The PDK used here is IHP SG13G2 with a modified .lib file: the timing, capacitance and power values were changed, while the .lef, .gds and wire RC files are unchanged. All results below are for the modified .lib, and differ from what the original PDK gives.

===== src/rtl/port_fifo_responder_if.sv =====
// CPU-strobe and device valid/ready signal bundle for one decoded port line.
// The slave modport belongs to the responder; the master modport to the CPU/device side.
interface port_fifo_responder_if;
  logic       _sel_wr;
  logic       _sel_rd;
  logic [7:0] data_in;
  logic [7:0] data_out;
  logic       data_oe;
  logic [7:0] tx_data;
  logic       tx_valid;
  logic       tx_ready;
  logic [7:0] rx_data;
  logic       rx_valid;
  logic       rx_ready;
  logic       overflow;

  modport slave (
    input  _sel_wr, _sel_rd, data_in, tx_ready, rx_data, rx_valid,
    output data_out, data_oe, tx_data, tx_valid, rx_ready, overflow
  );

  modport master (
    output _sel_wr, _sel_rd, data_in, tx_ready, rx_data, rx_valid,
    input  data_out, data_oe, tx_data, tx_valid, rx_ready, overflow
  );
endinterface


===== src/rtl/port_fifo_responder.sv =====
// Port endpoint: CPU write strobes fill a TX FIFO, device fills an RX FIFO read by CPU strobes.
// Latency: push visible after the capturing edge; data_out/tx_data combinational from FIFO heads.
// Backpressure: rx_ready low when RX full; CPU writes to a full TX are dropped (sticky flag if PORT_FIFO_RESPONDER_OVERFLOW_EN).
module port_fifo_responder #(
  parameter int DEPTH = 4
) (
  input logic                   CLK,
  input logic                   MR,
  port_fifo_responder_if.slave  bus
);

  localparam int              AW       = $clog2(DEPTH);
  localparam logic [AW:0]     FULL_CNT = (AW+1)'(DEPTH);
  localparam logic [AW:0]     CNT_ONE  = (AW+1)'(1);
  localparam logic [AW-1:0]   PTR_ONE  = AW'(1);

  logic          prev_wr;
  logic          prev_rd;

  logic [7:0]    tx_mem [DEPTH];
  logic [AW-1:0] tx_rd_ptr;
  logic [AW-1:0] tx_wr_ptr;
  logic [AW:0]   tx_cnt;

  logic [7:0]    rx_mem [DEPTH];
  logic [AW-1:0] rx_rd_ptr;
  logic [AW-1:0] rx_wr_ptr;
  logic [AW:0]   rx_cnt;

  logic wr_evt, rd_evt;
  logic tx_full, tx_empty, tx_push, tx_pop;
  logic rx_full, rx_empty, rx_push, rx_pop;

  always_comb begin
    wr_evt   = prev_wr && !bus._sel_wr;
    rd_evt   = !prev_rd && bus._sel_rd;
    tx_full  = (tx_cnt == FULL_CNT);
    tx_empty = (tx_cnt == '0);
    rx_full  = (rx_cnt == FULL_CNT);
    rx_empty = (rx_cnt == '0);
    tx_pop   = !tx_empty && bus.tx_ready;
    // A full TX still takes the write when the device drains a slot on the same edge.
    tx_push  = wr_evt && (!tx_full || tx_pop);
    rx_push  = bus.rx_valid && !rx_full;
    rx_pop   = rd_evt && !rx_empty;
  end

  // Reset parks the strobe history at "idle" so a strobe spanning reset never fires.
  always_ff @(posedge CLK) begin
    if (MR) begin
      prev_wr <= 1'b0;
      prev_rd <= 1'b1;
    end else begin
      prev_wr <= bus._sel_wr;
      prev_rd <= bus._sel_rd;
    end
  end

  always_ff @(posedge CLK) begin
    if (MR) begin
      tx_rd_ptr <= '0;
      tx_wr_ptr <= '0;
      tx_cnt    <= '0;
    end else begin
      if (tx_push) tx_wr_ptr <= tx_wr_ptr + PTR_ONE;
      if (tx_pop)  tx_rd_ptr <= tx_rd_ptr + PTR_ONE;
      case ({tx_push, tx_pop})
        2'b10:   tx_cnt <= tx_cnt + CNT_ONE;
        2'b01:   tx_cnt <= tx_cnt - CNT_ONE;
        default: tx_cnt <= tx_cnt;
      endcase
    end
  end

  always_ff @(posedge CLK) begin
    if (!MR && tx_push) tx_mem[tx_wr_ptr] <= bus.data_in;
  end

  always_ff @(posedge CLK) begin
    if (MR) begin
      rx_rd_ptr <= '0;
      rx_wr_ptr <= '0;
      rx_cnt    <= '0;
    end else begin
      if (rx_push) rx_wr_ptr <= rx_wr_ptr + PTR_ONE;
      if (rx_pop)  rx_rd_ptr <= rx_rd_ptr + PTR_ONE;
      case ({rx_push, rx_pop})
        2'b10:   rx_cnt <= rx_cnt + CNT_ONE;
        2'b01:   rx_cnt <= rx_cnt - CNT_ONE;
        default: rx_cnt <= rx_cnt;
      endcase
    end
  end

  always_ff @(posedge CLK) begin
    if (!MR && rx_push) rx_mem[rx_wr_ptr] <= bus.rx_data;
  end

`ifdef PORT_FIFO_RESPONDER_OVERFLOW_EN
  logic overflow_q;

  always_ff @(posedge CLK) begin
    if (MR)
      overflow_q <= 1'b0;
    else if (wr_evt && !tx_push)
      overflow_q <= 1'b1;
  end

  assign bus.overflow = overflow_q;
`else
  assign bus.overflow = 1'b0;
`endif

  assign bus.tx_data  = tx_mem[tx_rd_ptr];
  assign bus.tx_valid = !tx_empty;
  assign bus.rx_ready = !rx_full;
  assign bus.data_out = rx_empty ? 8'h00 : rx_mem[rx_rd_ptr];
  assign bus.data_oe  = !bus._sel_rd;

endmodule

===== src/flat_wrapper.sv =====
// flat-port wrapper written by rule: the top's interface ports become plain ports
module port_fifo_responder_flat 
#(
  parameter int DEPTH = 4
)
  (CLK, MR, bus__sel_wr, bus__sel_rd, bus_data_in, bus_tx_ready, bus_rx_data, bus_rx_valid, bus_data_out, bus_data_oe, bus_tx_data, bus_tx_valid, bus_rx_ready, bus_overflow);
  port_fifo_responder_if bus_i ();
  input logic CLK;
  input logic MR;
  input wire logic [$bits(bus_i._sel_wr)-1:0] bus__sel_wr;
  input wire logic [$bits(bus_i._sel_rd)-1:0] bus__sel_rd;
  input wire logic [$bits(bus_i.data_in)-1:0] bus_data_in;
  input wire logic [$bits(bus_i.tx_ready)-1:0] bus_tx_ready;
  input wire logic [$bits(bus_i.rx_data)-1:0] bus_rx_data;
  input wire logic [$bits(bus_i.rx_valid)-1:0] bus_rx_valid;
  output wire logic [$bits(bus_i.data_out)-1:0] bus_data_out;
  output wire logic [$bits(bus_i.data_oe)-1:0] bus_data_oe;
  output wire logic [$bits(bus_i.tx_data)-1:0] bus_tx_data;
  output wire logic [$bits(bus_i.tx_valid)-1:0] bus_tx_valid;
  output wire logic [$bits(bus_i.rx_ready)-1:0] bus_rx_ready;
  output wire logic [$bits(bus_i.overflow)-1:0] bus_overflow;
  assign bus_i._sel_wr = bus__sel_wr;
  assign bus_i._sel_rd = bus__sel_rd;
  assign bus_i.data_in = bus_data_in;
  assign bus_i.tx_ready = bus_tx_ready;
  assign bus_i.rx_data = bus_rx_data;
  assign bus_i.rx_valid = bus_rx_valid;
  assign bus_data_out = bus_i.data_out;
  assign bus_data_oe = bus_i.data_oe;
  assign bus_tx_data = bus_i.tx_data;
  assign bus_tx_valid = bus_i.tx_valid;
  assign bus_rx_ready = bus_i.rx_ready;
  assign bus_overflow = bus_i.overflow;
  port_fifo_responder #(.DEPTH(DEPTH)) u_core (.CLK(CLK), .MR(MR), .bus(bus_i));
endmodule

===== config.mk =====
export PLATFORM = ihp-sg13g2
export DESIGN_NAME = port_fifo_responder_flat
export DESIGN_NICKNAME = d
export VERILOG_FILES = /design/src/rtl/port_fifo_responder_if.sv /design/src/rtl/port_fifo_responder.sv /design/src/flat_wrapper.sv
export SDC_FILE = /design/constraint.sdc
export NUM_CORES = 1
export LEC_CHECK = 0
export BUFFER_PORTS_ARGS = -buffer_cell sg13g2_buf_4
export CORE_ASPECT_RATIO = 0.7
export CORE_UTILIZATION = 58
export DETAILED_ROUTE_END_ITERATION = 10
export HOLD_SLACK_MARGIN = 0.1
export LIB_FILES = /design/modified/sg13g2_stdcell_typ_1p20V_25C.lib
export MAX_ROUTING_LAYER = Metal4
export PLACE_DENSITY = 0.93
export SYNTH_ARGS = -nofsm -noshare
export SYNTH_HDL_FRONTEND = slang
export SYNTH_SLANG_ARGS = --single-unit

===== constraint.sdc =====
create_clock -name CLK -period 1.6 [get_ports CLK]
set_input_delay 0.16 -clock CLK [delete_from_list [all_inputs] [get_ports CLK]]
set_output_delay 0.16 -clock CLK [all_outputs]
set_load 0.02 [all_outputs]

===== ihp-sg13g2_excerpts/config.mk =====
# Excerpt of ihp-sg13g2/config.mk
# The design's config.mk overrides what is set with ?=.
export DONT_USE_CELLS += \
sg13g2_lgcp_1 \
sg13g2_sighold \
sg13g2_slgcp_1 \
sg13g2_dfrbp_2
export MIN_ROUTING_LAYER    ?= Metal2
export MAX_ROUTING_LAYER    ?= Metal5

===== ihp-sg13g2_excerpts/tech.lef =====
# Excerpt of ihp-sg13g2/lef/sg13g2_tech.lef
LAYER Metal2
  TYPE ROUTING ;
  DIRECTION VERTICAL ;
  PITCH 0.48 ;
  WIDTH 0.20 ;
END Metal2
LAYER Metal3
  TYPE ROUTING ;
  DIRECTION HORIZONTAL ;
  PITCH 0.42 ;
  WIDTH 0.20 ;
END Metal3
LAYER Metal4
  TYPE ROUTING ;
  DIRECTION VERTICAL ;
  PITCH 0.48 ;
  WIDTH 0.20 ;
END Metal4
LAYER Metal5
  TYPE ROUTING ;
  DIRECTION HORIZONTAL ;
  PITCH 0.42 ;
  WIDTH 0.20 ;
END Metal5
# Excerpt of ihp-sg13g2/lef/sg13g2_stdcell.lef
SITE CoreSite
  CLASS CORE ;
  SIZE 0.48 BY 3.78 ;
END CoreSite

===== ihp-sg13g2_excerpts/setRC.tcl =====
# Excerpt of ihp-sg13g2/setRC.tcl
# kohm/um and pF/um, for estimates until the routed wires are extracted.
set_layer_rc -layer Metal2 -resistance 2.53519E-03 -capacitance 1.69121E-04
set_layer_rc -layer Metal3 -resistance 1.54329E-03 -capacitance 1.82832E-04
set_layer_rc -layer Metal4 -resistance 6.31424E-04 -capacitance 1.66454E-04
set_layer_rc -layer Metal5 -resistance 6.84051E-04 -capacitance 8.57431E-05
set_wire_rc -signal -resistance 2.07259E-03 -capacitance 1.73072E-04
set_wire_rc -clock -resistance 2.48603E-03 -capacitance 1.44812E-04

===== ihp-sg13g2_excerpts/modified/cells.lib =====
/* Modified .lib (not the original IHP SG13G2 values) */
/* Excerpt of the modified library that the flow read. It holds, for a selection of cell families,
   the type with the most instances after synthesis of run 1. Some cells of the worst setup path
   after synthesis of run 1 are included. Some of that path's arcs have their delay table, with only
   the index points near the path's slews and loads. Of an arc's conditions, only those that set its
   delay on the path are kept. Further tables are examples, with their first few index points only.
   Everything else is left out. */
/* /design/modified/sg13g2_stdcell_typ_1p20V_25C.lib (modified) */
library (sg13g2_stdcell_typ_1p20V_25C) {
  delay_model : table_lookup;
  capacitive_load_unit (1,pf);
  leakage_power_unit : "1pW";
  time_unit : "1ns";
  voltage_unit : "1V";
  nom_voltage : 1.2;
  power_lut_template (POWER_7x7ds1) {
    variable_1 : input_transition_time;
    variable_2 : total_output_net_capacitance;
  }
  lu_table_template (TIMING_DELAY_7x7ds1) {
    variable_1 : input_net_transition;
    variable_2 : total_output_net_capacitance;
  }
  power_lut_template (passive_POWER_7x1ds1) {
    variable_1 : input_transition_time;
  }
  cell (sg13g2_a21oi_1) {
    area : 9.072;
    cell_leakage_power : 188.887;
    pin (Y) {
      direction : "output";
      function : "!((A1*A2)+B1)";
      timing () {
        related_pin : "A2";
        timing_sense : negative_unate;
        timing_type : combinational;
        cell_rise (TIMING_DELAY_7x7ds1) {
          index_1 ("0.0186, 0.0966");
          index_2 ("0.001, 0.0234");
          values ( \
            "0.0719786, 0.244251", \
            "0.108893, 0.287724" \
          );
        }
      }
    }
    pin (A1) {
      direction : "input";
      capacitance : 0.00328517;
      rise_capacitance : 0.00325465;
      fall_capacitance : 0.00331569;
    }
    pin (A2) {
      direction : "input";
      capacitance : 0.00332394;
      rise_capacitance : 0.00337444;
      fall_capacitance : 0.00327344;
    }
    pin (B1) {
      direction : "input";
      capacitance : 0.00313734;
      rise_capacitance : 0.00321419;
      fall_capacitance : 0.00306049;
    }
  }
  cell (sg13g2_and3_1) {
    area : 12.7008;
    cell_leakage_power : 347.589;
    pin (X) {
      direction : "output";
      function : "(A*B*C)";
      timing () {
        related_pin : "C";
        timing_sense : positive_unate;
        timing_type : combinational;
        cell_rise (TIMING_DELAY_7x7ds1) {
          index_1 ("0.174, 0.3294, 0.6408");
          index_2 ("0.001, 0.0234");
          values ( \
            "0.142084, 0.214131", \
            "0.171566, 0.246391", \
            "0.214069, 0.294736" \
          );
        }
      }
    }
    pin (A) {
      direction : "input";
      capacitance : 0.00319501;
      rise_capacitance : 0.00318604;
      fall_capacitance : 0.00320397;
    }
    pin (B) {
      direction : "input";
      capacitance : 0.00316816;
      rise_capacitance : 0.00322123;
      fall_capacitance : 0.00311509;
    }
    pin (C) {
      direction : "input";
      capacitance : 0.00317832;
      rise_capacitance : 0.00324653;
      fall_capacitance : 0.00311012;
    }
  }
  cell (sg13g2_buf_4) {
    area : 14.5152;
    cell_leakage_power : 647.72;
    pin (X) {
      direction : "output";
      function : "A";
      internal_power () {
        related_pin : "A";
        rise_power (POWER_7x7ds1) {
          index_1 ("0.0186, 0.0966, 0.174");
          index_2 ("0.001, 0.0936");
          values ( \
            "0.017221, 0.0189211", \
            "0.0169687, 0.0181544", \
            "0.0172336, 0.0179119" \
          );
        }
      }
    }
    pin (A) {
      direction : "input";
      capacitance : 0.00392428;
      rise_capacitance : 0.00409075;
      fall_capacitance : 0.00375782;
    }
  }
  cell (sg13g2_buf_8) {
    area : 23.5872;
    pin (X) {
      direction : "output";
      function : "A";
      timing () {
        related_pin : "A";
        timing_sense : positive_unate;
        timing_type : combinational;
        cell_rise (TIMING_DELAY_7x7ds1) {
          index_1 ("0.0186, 0.0966");
          index_2 ("0.001, 0.1872, 0.312");
          values ( \
            "0.0832469, 0.191779, 0.257141", \
            "0.139581, 0.249866, 0.315005" \
          );
        }
      }
    }
    pin (A) {
      direction : "input";
      capacitance : 0.00907973;
      rise_capacitance : 0.00923138;
      fall_capacitance : 0.00892808;
    }
  }
  cell (sg13g2_dfrbpq_1) {
    area : 48.9888;
    cell_leakage_power : 719.828;
    pin (Q) {
      direction : "output";
      function : "IQ";
      timing () {
        related_pin : "CLK";
        timing_sense : non_unate;
        timing_type : rising_edge;
        cell_rise (TIMING_DELAY_7x7ds1) {
          index_1 ("0.0186, 0.0966, 0.174");
          index_2 ("0.001, 0.0234, 0.039");
          values ( \
            "0.203206, 0.288023, 0.344334", \
            "0.252048, 0.337613, 0.394074", \
            "0.285418, 0.370825, 0.427272" \
          );
        }
      }
    }
    pin (CLK) {
      direction : "input";
      capacitance : 0.00276968;
      rise_capacitance : 0.00296935;
      fall_capacitance : 0.00253673;
      internal_power () {
        rise_power (passive_POWER_7x1ds1) {
          index_1 ("0.0186, 0.0966, 0.174");
          values ( \
            "0.00983165, 0.00948784, 0.00951134" \
          );
        }
      }
    }
    pin (D) {
      direction : "input";
      capacitance : 0.00141962;
      rise_capacitance : 0.00140953;
      fall_capacitance : 0.00142972;
    }
    pin (RESET_B) {
      direction : "input";
      capacitance : 0.00508666;
      rise_capacitance : 0.00509659;
      fall_capacitance : 0.00507838;
    }
    ff (IQ,IQN) {
      clear : "RESET_B'";
      clocked_on : "CLK";
      next_state : "D";
    }
  }
  cell (sg13g2_inv_1) {
    area : 5.4432;
    cell_leakage_power : 97.0249;
    pin (Y) {
      direction : "output";
      function : "!(A)";
      timing () {
        related_pin : "A";
        timing_sense : negative_unate;
        timing_type : combinational;
        cell_rise (TIMING_DELAY_7x7ds1) {
          index_1 ("0.0186, 0.0966");
          index_2 ("0.001, 0.0234");
          values ( \
            "0.0201534, 0.083199", \
            "0.0390367, 0.124831" \
          );
        }
      }
    }
    pin (A) {
      direction : "input";
      capacitance : 0.0029248;
      rise_capacitance : 0.00297758;
      fall_capacitance : 0.00287202;
    }
  }
  cell (sg13g2_mux2_1) {
    area : 18.144;
    cell_leakage_power : 357.192;
    pin (X) {
      direction : "output";
      function : "(!S*A0)+(S*A1)";
      timing () {
        related_pin : "S";
        timing_sense : negative_unate;
        timing_type : combinational;
        when : "(A0 * !A1)";
        cell_fall (TIMING_DELAY_7x7ds1) {
          index_1 ("0.0186, 0.0966");
          index_2 ("0.001, 0.0234");
          values ( \
            "0.171873, 0.253808", \
            "0.21327, 0.295116" \
          );
        }
      }
      internal_power () {
        related_pin : "S";
        rise_power (POWER_7x7ds1) {
          index_1 ("0.0186, 0.0966");
          index_2 ("0.001, 0.0234");
          values ( \
            "0.00943984, 0.00983566", \
            "0.00934485, 0.0097206" \
          );
        }
      }
    }
    pin (A0) {
      direction : "input";
      capacitance : 0.00364252;
      rise_capacitance : 0.00369814;
      fall_capacitance : 0.00358688;
    }
    pin (A1) {
      direction : "input";
      capacitance : 0.00377884;
      rise_capacitance : 0.00383424;
      fall_capacitance : 0.00372344;
    }
    pin (S) {
      direction : "input";
      capacitance : 0.00661591;
      rise_capacitance : 0.00667653;
      fall_capacitance : 0.00655528;
    }
  }
  cell (sg13g2_nand3_1) {
    area : 9.072;
    cell_leakage_power : 184.832;
    pin (Y) {
      direction : "output";
      function : "!(A*B*C)";
      timing () {
        related_pin : "A";
        timing_sense : negative_unate;
        timing_type : combinational;
        cell_rise (TIMING_DELAY_7x7ds1) {
          index_1 ("0.0186, 0.0966, 0.174");
          index_2 ("0.001, 0.0234");
          values ( \
            "0.0202387, 0.0706159", \
            "0.0389424, 0.104571", \
            "0.0482236, 0.131553" \
          );
        }
      }
    }
    pin (A) {
      direction : "input";
      capacitance : 0.00426206;
      rise_capacitance : 0.0043153;
      fall_capacitance : 0.00420882;
    }
    pin (B) {
      direction : "input";
      capacitance : 0.00445405;
      rise_capacitance : 0.00461007;
      fall_capacitance : 0.00429802;
    }
    pin (C) {
      direction : "input";
      capacitance : 0.00440917;
      rise_capacitance : 0.00458837;
      fall_capacitance : 0.00422997;
    }
  }
  cell (sg13g2_nor2_1) {
    area : 7.2576;
    cell_leakage_power : 139.311;
    pin (Y) {
      direction : "output";
      function : "!(A+B)";
      timing () {
        related_pin : "B";
        timing_sense : negative_unate;
        timing_type : combinational;
        cell_fall (TIMING_DELAY_7x7ds1) {
          index_1 ("0.0186, 0.0966, 0.174, 0.3294");
          index_2 ("0.001, 0.0234");
          values ( \
            "0.0239132, 0.0803773", \
            "0.0470842, 0.130561", \
            "0.0594525, 0.168031", \
            "0.0750674, 0.224059" \
          );
        }
      }
    }
    pin (A) {
      direction : "input";
      capacitance : 0.00395288;
      rise_capacitance : 0.00391583;
      fall_capacitance : 0.00398993;
    }
    pin (B) {
      direction : "input";
      capacitance : 0.00379478;
      rise_capacitance : 0.0038906;
      fall_capacitance : 0.00369894;
    }
  }
  cell (sg13g2_o21ai_1) {
    area : 9.072;
    cell_leakage_power : 215.288;
    pin (Y) {
      direction : "output";
      function : "!((A1+A2)*B1)";
      timing () {
        related_pin : "A1";
        timing_sense : negative_unate;
        timing_type : combinational;
        cell_rise (TIMING_DELAY_7x7ds1) {
          index_1 ("0.0186, 0.0966, 0.174");
          index_2 ("0.001, 0.0234, 0.039");
          values ( \
            "0.0735256, 0.24599, 0.364082", \
            "0.104883, 0.281635, 0.400039", \
            "0.125272, 0.312142, 0.430979" \
          );
        }
      }
    }
    pin (A1) {
      direction : "input";
      capacitance : 0.00448416;
      rise_capacitance : 0.00460736;
      fall_capacitance : 0.00436096;
    }
    pin (A2) {
      direction : "input";
      capacitance : 0.004443;
      rise_capacitance : 0.00469163;
      fall_capacitance : 0.00419437;
    }
    pin (B1) {
      direction : "input";
      capacitance : 0.00426881;
      rise_capacitance : 0.00438849;
      fall_capacitance : 0.00414912;
    }
  }
  cell (sg13g2_or3_1) {
    area : 12.7008;
    cell_leakage_power : 221.9;
    pin (X) {
      direction : "output";
      function : "(A+B+C)";
      timing () {
        related_pin : "A";
        timing_sense : positive_unate;
        timing_type : combinational;
        cell_rise (TIMING_DELAY_7x7ds1) {
          index_1 ("0.0186, 0.0966");
          index_2 ("0.001, 0.0234");
          values ( \
            "0.0568096, 0.116333", \
            "0.092789, 0.15266" \
          );
        }
      }
    }
    pin (A) {
      direction : "input";
      capacitance : 0.00378758;
      rise_capacitance : 0.00380302;
      fall_capacitance : 0.00377214;
    }
    pin (B) {
      direction : "input";
      capacitance : 0.00369034;
      rise_capacitance : 0.00374399;
      fall_capacitance : 0.00363668;
    }
    pin (C) {
      direction : "input";
      capacitance : 0.0035085;
      rise_capacitance : 0.00364911;
      fall_capacitance : 0.0033679;
    }
  }
  cell (sg13g2_tiehi) {
    area : 7.2576;
    cell_leakage_power : 120.197;
    pin (L_HI) {
      direction : "output";
      function : "1";
    }
  }
  cell (sg13g2_xnor2_1) {
    area : 14.5152;
    cell_leakage_power : 243.459;
    pin (Y) {
      direction : "output";
      function : "!(A^B)";
      timing () {
        related_pin : "A";
        timing_sense : non_unate;
        timing_type : combinational;
        cell_rise (TIMING_DELAY_7x7ds1) {
          index_1 ("0.0186, 0.0966");
          index_2 ("0.001, 0.0234, 0.039");
          values ( \
            "0.0636434, 0.218106, 0.323326", \
            "0.0958672, 0.255742, 0.361388" \
          );
        }
      }
    }
    pin (A) {
      direction : "input";
      capacitance : 0.00736454;
      rise_capacitance : 0.00740802;
      fall_capacitance : 0.00732107;
    }
    pin (B) {
      direction : "input";
      capacitance : 0.00666569;
      rise_capacitance : 0.00669359;
      fall_capacitance : 0.00663778;
    }
  }
}

The following results are with the modified .lib, not the original.
# Cells and area after synthesis of run 1, for the excerpt's cell types
[synth_cell_usage] cell_type="dfrbpq_1" n=84 total_area_um2=4115.1
[synth_cell_usage] cell_type="mux2_1" n=67 total_area_um2=1215.6
[synth_cell_usage] cell_type="nor2_1" n=15 total_area_um2=108.9
[synth_cell_usage] cell_type="nand3_1" n=11 total_area_um2=99.8
[synth_cell_usage] cell_type="inv_1" n=11 total_area_um2=59.9
[synth_cell_usage] cell_type="buf_4" n=8 total_area_um2=116.1
[synth_cell_usage] cell_type="a21oi_1" n=8 total_area_um2=72.6
[synth_cell_usage] cell_type="xnor2_1" n=5 total_area_um2=72.6
[synth_cell_usage] cell_type="or3_1" n=3 total_area_um2=38.1
[synth_cell_usage] cell_type="o21ai_1" n=3 total_area_um2=27.2
[synth_cell_usage] cell_type="buf_8" n=2 total_area_um2=47.2
[synth_cell_usage] cell_type="and3_1" n=1 total_area_um2=12.7
[synth_cell_usage] cell_type="tiehi" n=1 total_area_um2=7.3
[synth_cell_usage] cell_type="other types (16)" n=61 total_area_um2=1061.4
[synth_cell_usage] cell_type="total" n=280 total_area_um2=7054.4

# Cell delays on the worst setup path before layout of run 1
# Ideal clock, no wire load.
[synth_path_start] kind="reg2reg" launch_clk_at_ns=0.0000
[synth_arcs] cell_type="dfrbpq_1" pins="CLK -> Q" edges="rise -> rise" input_transition_ns=0.0000 fanout=7 load_pF=0.0285 arc_delay_ns=0.2947
[synth_arcs] cell_type="nor2_1" pins="B -> Y" edges="rise -> fall" input_transition_ns=0.1607 fanout=3 load_pF=0.0108 arc_delay_ns=0.1028
[synth_arcs] cell_type="a21oi_1" pins="A2 -> Y" edges="fall -> rise" input_transition_ns=0.0742 fanout=4 load_pF=0.0170 arc_delay_ns=0.2248
[synth_arcs] cell_type="and3_1" pins="C -> X" edges="rise -> rise" input_transition_ns=0.2194 fanout=1 load_pF=0.0092 arc_delay_ns=0.1775
[synth_arcs] cell_type="buf_8" pins="A -> X" edges="rise -> rise" input_transition_ns=0.0543 fanout=8 load_pF=0.0534 arc_delay_ns=0.1398
[synth_arcs] cell_type="mux2_1" pins="S -> X" edges="rise -> fall" input_transition_ns=0.0612 fanout=1 load_pF=0.0014 arc_delay_ns=0.1960
[synth_path_end] t_arrival_ns=1.1356 t_required_ns=1.4382 path_slack_ns=0.3026

The following results are with the modified .lib, not the original.
==> results.json, run 1 <==
{
  "status": "finished with violations",
  "violations": "max-fanout violations, negative setup slack",
  "h-tree-depth": 4,
  "dieArea_um2": 21200,
  "critPathCapture": "bus_data_out[7]",
  "yosysWarnings": 1,
  "fp.dieH_um": 127,
  "cts_buffers": 17,
  "synthFlopType": "dfrbpq_1",
  "finalPower_mw": 5.21,
  "period_share": 1.06,
  "place_hpwl_mm": 8.19,
  "ys_seq_area_frac": 0.583,
  "syn_to_final_growth_pct": 32.5,
  "powerDensity_nw_per_um2": 558,
  "tapCellCount": 0,
  "timing.rr.end": "u_core.rx_cnt[0]$_SDFFE_PP0P_",
  "route.detailed.drc": 0,
  "rsz0062_at_grt": "true",
  "grt_usage": 0.111,
  "grt_max_degree": 17,
  "reg2reg_depth": 4,
  "pre_cts_ws_ns": -0.105,
  "overflow": 0,
  "grt_pass1_vias": 2842,
  "portBuffers": 40,
  "final_cells": 461,
  "die_w_um": 167,
  "postSynthAreaPerCell_um2": 25.2,
  "routed_wl_mm": 12.6,
  "syn_inst": 280,
  "hold_path_class": "primary input to flip-flop",
  "syn_area_um2": 7050,
  "fin_crit_ns": 1.70,
  "criticalPathCategory": "flip-flop to output pin",
  "r2r_slack_ns": 0.13,
  "viasPerCell": 5.58,
  "layout_setup_ws_ns": -0.0991,
  "skew_ns": 0.00362,
  "nNetsFinal": 473,
  "drv_fanout": 1,
  "hold_violations": 0,
  "start_util": 0.591,
  "critPathCaptureType": "output pin",
  "drv_slew": 0,
  "fin_setup_tns_ns": -0.708,
  "rows": 24,
  "cts_tree": "done",
  "slowest_delay_ns": 0.28,
  "synth_area_leaders": "dfrbpq_1 (58%), mux2_1 (17%), mux4_1 (8.6%)",
  "finalSetupViolCount": 15,
  "firstDrtPassIters": 4,
  "cts_root_buf": "buf_4",
  "crit_chain": "buf_16, mux4_1, nor2b_2, buf_4",
  "fmax_ghz": 0.589,
  "wire_per_inst_um": 27.3,
  "drt-initial-drc-count": 147,
  "drive_gt1_frac": 0.189,
  "coreArea_um2": 11900,
  "crit_arrival_ns": 1.54,
  "vdd_drop_max_v": 0.00886,
  "num_antenna_cells": 0,
  "clk_pin_slew_ns": 0.06,
  "gp_congestion": 0.617,
  "vias": 2571,
  "grt_pass1_wl_mm": 18.9,
  "maxCapViolCount": 0,
  "r2r_start": "u_core.rx_cnt[0]$_SDFFE_PP0P_",
  "ant_nets": 0,
  "tightestPinTransition_ns": 0.322,
  "required_ns": 1.44,
  "synth_cell_type_count": 29,
  "p_leak_nw": 468,
  "crit_slowest_cell": "dfrbpq_2",
  "dp.cells": 398,
  "cp_top_family": "buffers and inverters",
  "maxSlewHeadroom": 0.872,
  "insertion_delay_ns": 0.54,
  "clk_path_buf_depth": 2,
  "ys_ff_latch": 84,
  "io_pins": 42,
  "antenna_found_initial": 0,
  "startpoint_type": "flip-flop",
  "clock-sinks": 84,
  "critPathMaxFanout": 8,
  "synth.largest_area_cell": "dfrbpq_1",
  "path_depth": 4,
  "crit_buf_inv": 2,
  "yosysTopAreaCellShare": 0.583
}
[cells in the final DEF (no fill, tap or decap), types with 7 or more instances in the layout]
| cell | synthesis | routed |
|---|---|---|
| a21oi_1 | 8 | 7 |
| buf_1 | 4 | 12 |
| buf_4 | 8 | 35 |
| buf_8 | 2 | 31 |
| dfrbpq_1 | 84 | 79 |
| dlygate4sd3_1 | 0 | 23 |
| inv_1 | 11 | 23 |
| mux2_1 | 67 | 67 |
| mux4_1 | 16 | 16 |
| nand3_1 | 11 | 11 |
| nor2_1 | 15 | 15 |
| nor2b_2 | 1 | 9 |
| tiehi | 1 | 84 |
[sequential cells by signal, indices dropped and copies added (netlist names), named ones only]
signal,flops
u_core.prev_rd,1
u_core.prev_wr,1
u_core.rx_cnt,3
u_core.rx_mem,32
u_core.rx_rd_ptr,2
u_core.rx_wr_ptr,2
u_core.tx_cnt,3
u_core.tx_mem,32
u_core.tx_rd_ptr,2
u_core.tx_wr_ptr,2
[cells by family after synthesis]
kind of cell    after synthesis  share of synthesized area
simple gates                 59                     0.0764
compound gates               17                     0.0255
other cells                   2                    0.00206
flops                        84                      0.583
mux                          83                      0.259
xor+xnor                      7                     0.0144
buf+inv                      28                     0.0396
[tightest hold or removal path: stages]
cell	delay (ns)
buf_4	0.10
nand2b_2	0.08
a21oi_2	0.08
buf_1	0.19
xnor2_1	0.12
nor2_1	0.03
[final cells by class]
class | count | area, um^2
inverters | 11 | 59.9
multi-input cells | 166 | 2690
clock inverters | 12 | 65.3
repair buffers | 86 | 1400
clock buffers | 17 | 392
tie cells | 85 | 617
flip-flops and latches | 84 | 4120
fillers | 389 | 2590
[worst min path at each step]
stage,from,to,slack [ns],cells past startpoint
after CTS,bus__sel_wr,u_core.tx_wr_ptr[0]$_SDFFE_PP0P_,0.25,6
final,bus__sel_wr,u_core.tx_wr_ptr[0]$_SDFFE_PP0P_,0.25,6
after global routing,bus__sel_wr,u_core.tx_wr_ptr[1]$_SDFFE_PP0P_,0.27,6
after detailed placement,bus__sel_wr,u_core.prev_wr$_SDFF_PP0_,0.38,2
after global placement,bus__sel_wr,u_core.prev_wr$_SDFF_PP0_,0.37,2
after floorplan,bus__sel_wr,u_core.prev_wr$_SDFF_PP0_,0.27,1
[through the flow]
| stage | hold slack [ns] | util | area [um^2] |
|---|---|---|---|
| after floorplan | 0.267 | - | 7660 |
| after global placement | 0.370 | 0.682 | 8140 |
| after detailed placement | 0.382 | 0.682 | 8140 |
| after CTS | 0.249 | 0.771 | 9200 |
| after global routing | 0.266 | 0.783 | 9350 |
| final | 0.254 | 0.783 | 9350 |
[routing by layer]
layer	wire [um]	global-route usage	vias up
Metal5	0	-	-
Metal4	195	0	0
Metal3	5130	0.121	47
Metal2	7260	0.210	1171
Metal1	-	-	1353
[synth_stat cells (5+ instances only)]
cell type / instances
inv_1: 11
nand3_1: 11
mux2_1: 67
a21oi_1: 8
nor2_1: 15
xnor2_1: 5
nor2b_1: 9
nand4_1: 5
dfrbpq_1: 84
mux4_1: 16
nand2_1: 5
buf_4: 8
[power breakdown]
part / switching, mW / internal (mW)
clock network: 0.577 / 0.760
logic: 0.314 / 0.498
registers: 0.157 / 2.91
total: 1.05 / 4.16
[repair_timing]
| item | in CTS | in global routing |
|---|---|---|
| pin swaps | 7 | 2 |
| resized for setup | 13 | 16 |
| setup buffers | 9 | 2 |
| setup endpoints to repair | 63 | 38 |
| hold endpoints to repair | 78 | 0 |
| hold buffers | 23 | 0 |
(Power assumes the default switching activity.)
==> run 2: changes to the inputs <==
--- a/config.mk
+++ b/config.mk
@@ -13,6 +13,7 @@
 export LIB_FILES = /design/modified/sg13g2_stdcell_typ_1p20V_25C.lib
 export MAX_ROUTING_LAYER = Metal4
 export PLACE_DENSITY = 0.93
+export SKIP_LAST_GASP = 1
 export SYNTH_ARGS = -nofsm -noshare
 export SYNTH_HDL_FRONTEND = slang
 export SYNTH_SLANG_ARGS = --single-unit
The following results are with the modified .lib, not the original.
==> results.json, run 2 (synthesized netlist as in run 1, its figures left out) <==
{
  "io_pins": 42,
  "period_share": 1.06,
  "drive_gt1_frac": 0.189,
  "finish.instance_area_um2": 9340,
  "switching_share": 0.200,
  "skew_ns": 0.00642,
  "clock-sinks": 84,
  "clockPowerShare": 0.256,
  "p_int_mw": 4.16,
  "grt_pass1_vias": 2842,
  "finalSetupViolCount": 15,
  "required_ns": 1.44,
  "worst_hold_slack_ns": 0.267,
  "cts_buffers": 17,
  "final_cell_mix": "tiehi (84), dfrbpq_1 (79), mux2_1 (67)",
  "die_w_um": 167,
  "vias": 2550,
  "wire_per_inst_um": 27.4,
  "nNetsFinal": 473,
  "grt_usage": 0.111,
  "powerDensity_nw_per_um2": 557,
  "h-tree-depth": 4,
  "hold_violations": 0,
  "critPathCaptureType": "output pin",
  "mostFrequentLayoutCell": "tiehi",
  "drv_slew": 0,
  "rsz0062_at_grt": "true",
  "dieArea_um2": 21200,
  "clk_pin_slew_ns": 0.06,
  "crit_arrival_ns": 1.54,
  "critPathMaxFanout": 8,
  "num_antenna_cells": 0,
  "largestRegisters": "u_core.rx_mem: 32 flops, u_core.tx_mem: 32 flops",
  "grt_pass1_wl_mm": 18.9,
  "sequentialPowerShare": 0.589,
  "firstDrtPassIters": 4,
  "coreArea_um2": 11900,
  "fin_crit_ns": 1.70,
  "p_switching_mw": 1.04,
  "maxSlewHeadroom": 0.870,
  "routed_wl_mm": 12.6,
  "route.detailed.drc": 0,
  "drv_fanout": 1,
  "p_leak_nw": 467,
  "place_hpwl_mm": 8.19,
  "hold_path_class": "primary input to flip-flop",
  "dpl_cell_area_um2": 8140,
  "insertion_delay_ns": 0.54,
  "status": "finished with violations",
  "power_frac_comb": 0.155,
  "reg2reg_depth": 4,
  "hold_depth": 6,
  "tapCellCount": 0,
  "startpoint_type": "flip-flop",
  "ant_nets": 0,
  "fp.dieH_um": 127,
  "final_util": 0.783,
  "fmax_ghz": 0.588,
  "tightestPinTransition_ns": 0.327,
  "grt_max_degree": 17,
  "portBuffers": 40,
  "clk_path_buf_depth": 2,
  "violations": "max-fanout violations, negative setup slack",
  "maxCapViolCount": 0,
  "vdd_drop_max_v": 0.00875,
  "cts_tree": "done",
  "fillers": 392,
  "criticalPathCategory": "flip-flop to output pin",
  "start_util": 0.591,
  "layout_setup_ws_ns": -0.101,
  "gp_congestion": 0.617,
  "viasPerCell": 5.53,
  "drt-initial-drc-count": 187,
  "syn_to_final_growth_pct": 32.4,
  "pre_cts_ws_ns": -0.105,
  "finalPower_mw": 5.20,
  "rows": 24,
  "antenna_found_initial": 0,
  "overflow": 0,
  "cts_root_buf": "buf_4"
}
-- run 2: changes by cell type in the layout (fill, tap and decap cells not counted) --
cell / before / now
buf_8: 31 / 30
buf_4: 35 / 36
-- run 2: metal layers --
metal	wire, um	track usage
Metal2	7250	0.210
Metal3	5150	0.121
Metal4	207	0
Metal5	0	-
-- run 2: through the flow --
step | instances | TNS, ns
2_1_floorplan | 363 | 0
3_3_place_gp | 398 | -0.0807
3_5_place_dp | 398 | -1.91
4_1_cts | 459 | -0.973
5_1_grt | 461 | -2.00
6_report | 461 | -0.698
-- run 2: worst max-delay path, stage by stage, from the launching register on --
cell and delay [ns]:
dfrbpq_2 0.28, buf_16 0.15, mux4_1 0.27, nor2b_2 0.14
buf_4 0.17
-- run 2: repair_timing --
action / in CTS / in global routing
resized for setup: 12 / 16
pin swaps: 7 / 2
hold endpoints to repair: 78 / 0
setup endpoints to repair: 63 / 38
hold buffers: 23 / 0
setup buffers: 9 / 2
cloned: 0 / 0
-- run 2: cell type report --
cell class	instances	area, um^2	area share
clock buffer	17	392	0.0420
sequential	84	4120	0.442
tie	85	617	0.0661
timing repair buffer	86	1390	0.149
multi-input combinational	166	2690	0.288
inverter	11	59.9	0.00641
clock inverter	12	65.3	0.00700
-- run 2: path summary, 6_finish.rpt --
path | slack, ns | endpoint | from
worst min-delay path | 0.27 | u_core.tx_wr_ptr[0]$_SDFFE_PP0P_ | bus__sel_wr
worst max-delay path | -0.10 | bus_data_out[7] | flip-flop
worst max register to register | 0.13 | u_core.rx_cnt[0]$_SDFFE_PP0P_ | u_core.rx_cnt[0]$_SDFFE_PP0P_
worst min register to register | 0.43 | u_core.rx_mem[1][7]$_DFFE_PP_ | u_core.rx_mem[1][7]$_DFFE_PP_
-- run 2: power by group through the flow --
stage	Clock (mW)	Combinational [mW]	Sequential, mW
after global routing	1.44	0.864	3.09
after CTS	1.35	0.750	3.05
after floorplan	0	0.479	3.05
final	1.33	0.807	3.06
after detailed placement	0	0.684	3.10
after global placement	0	0.664	3.08
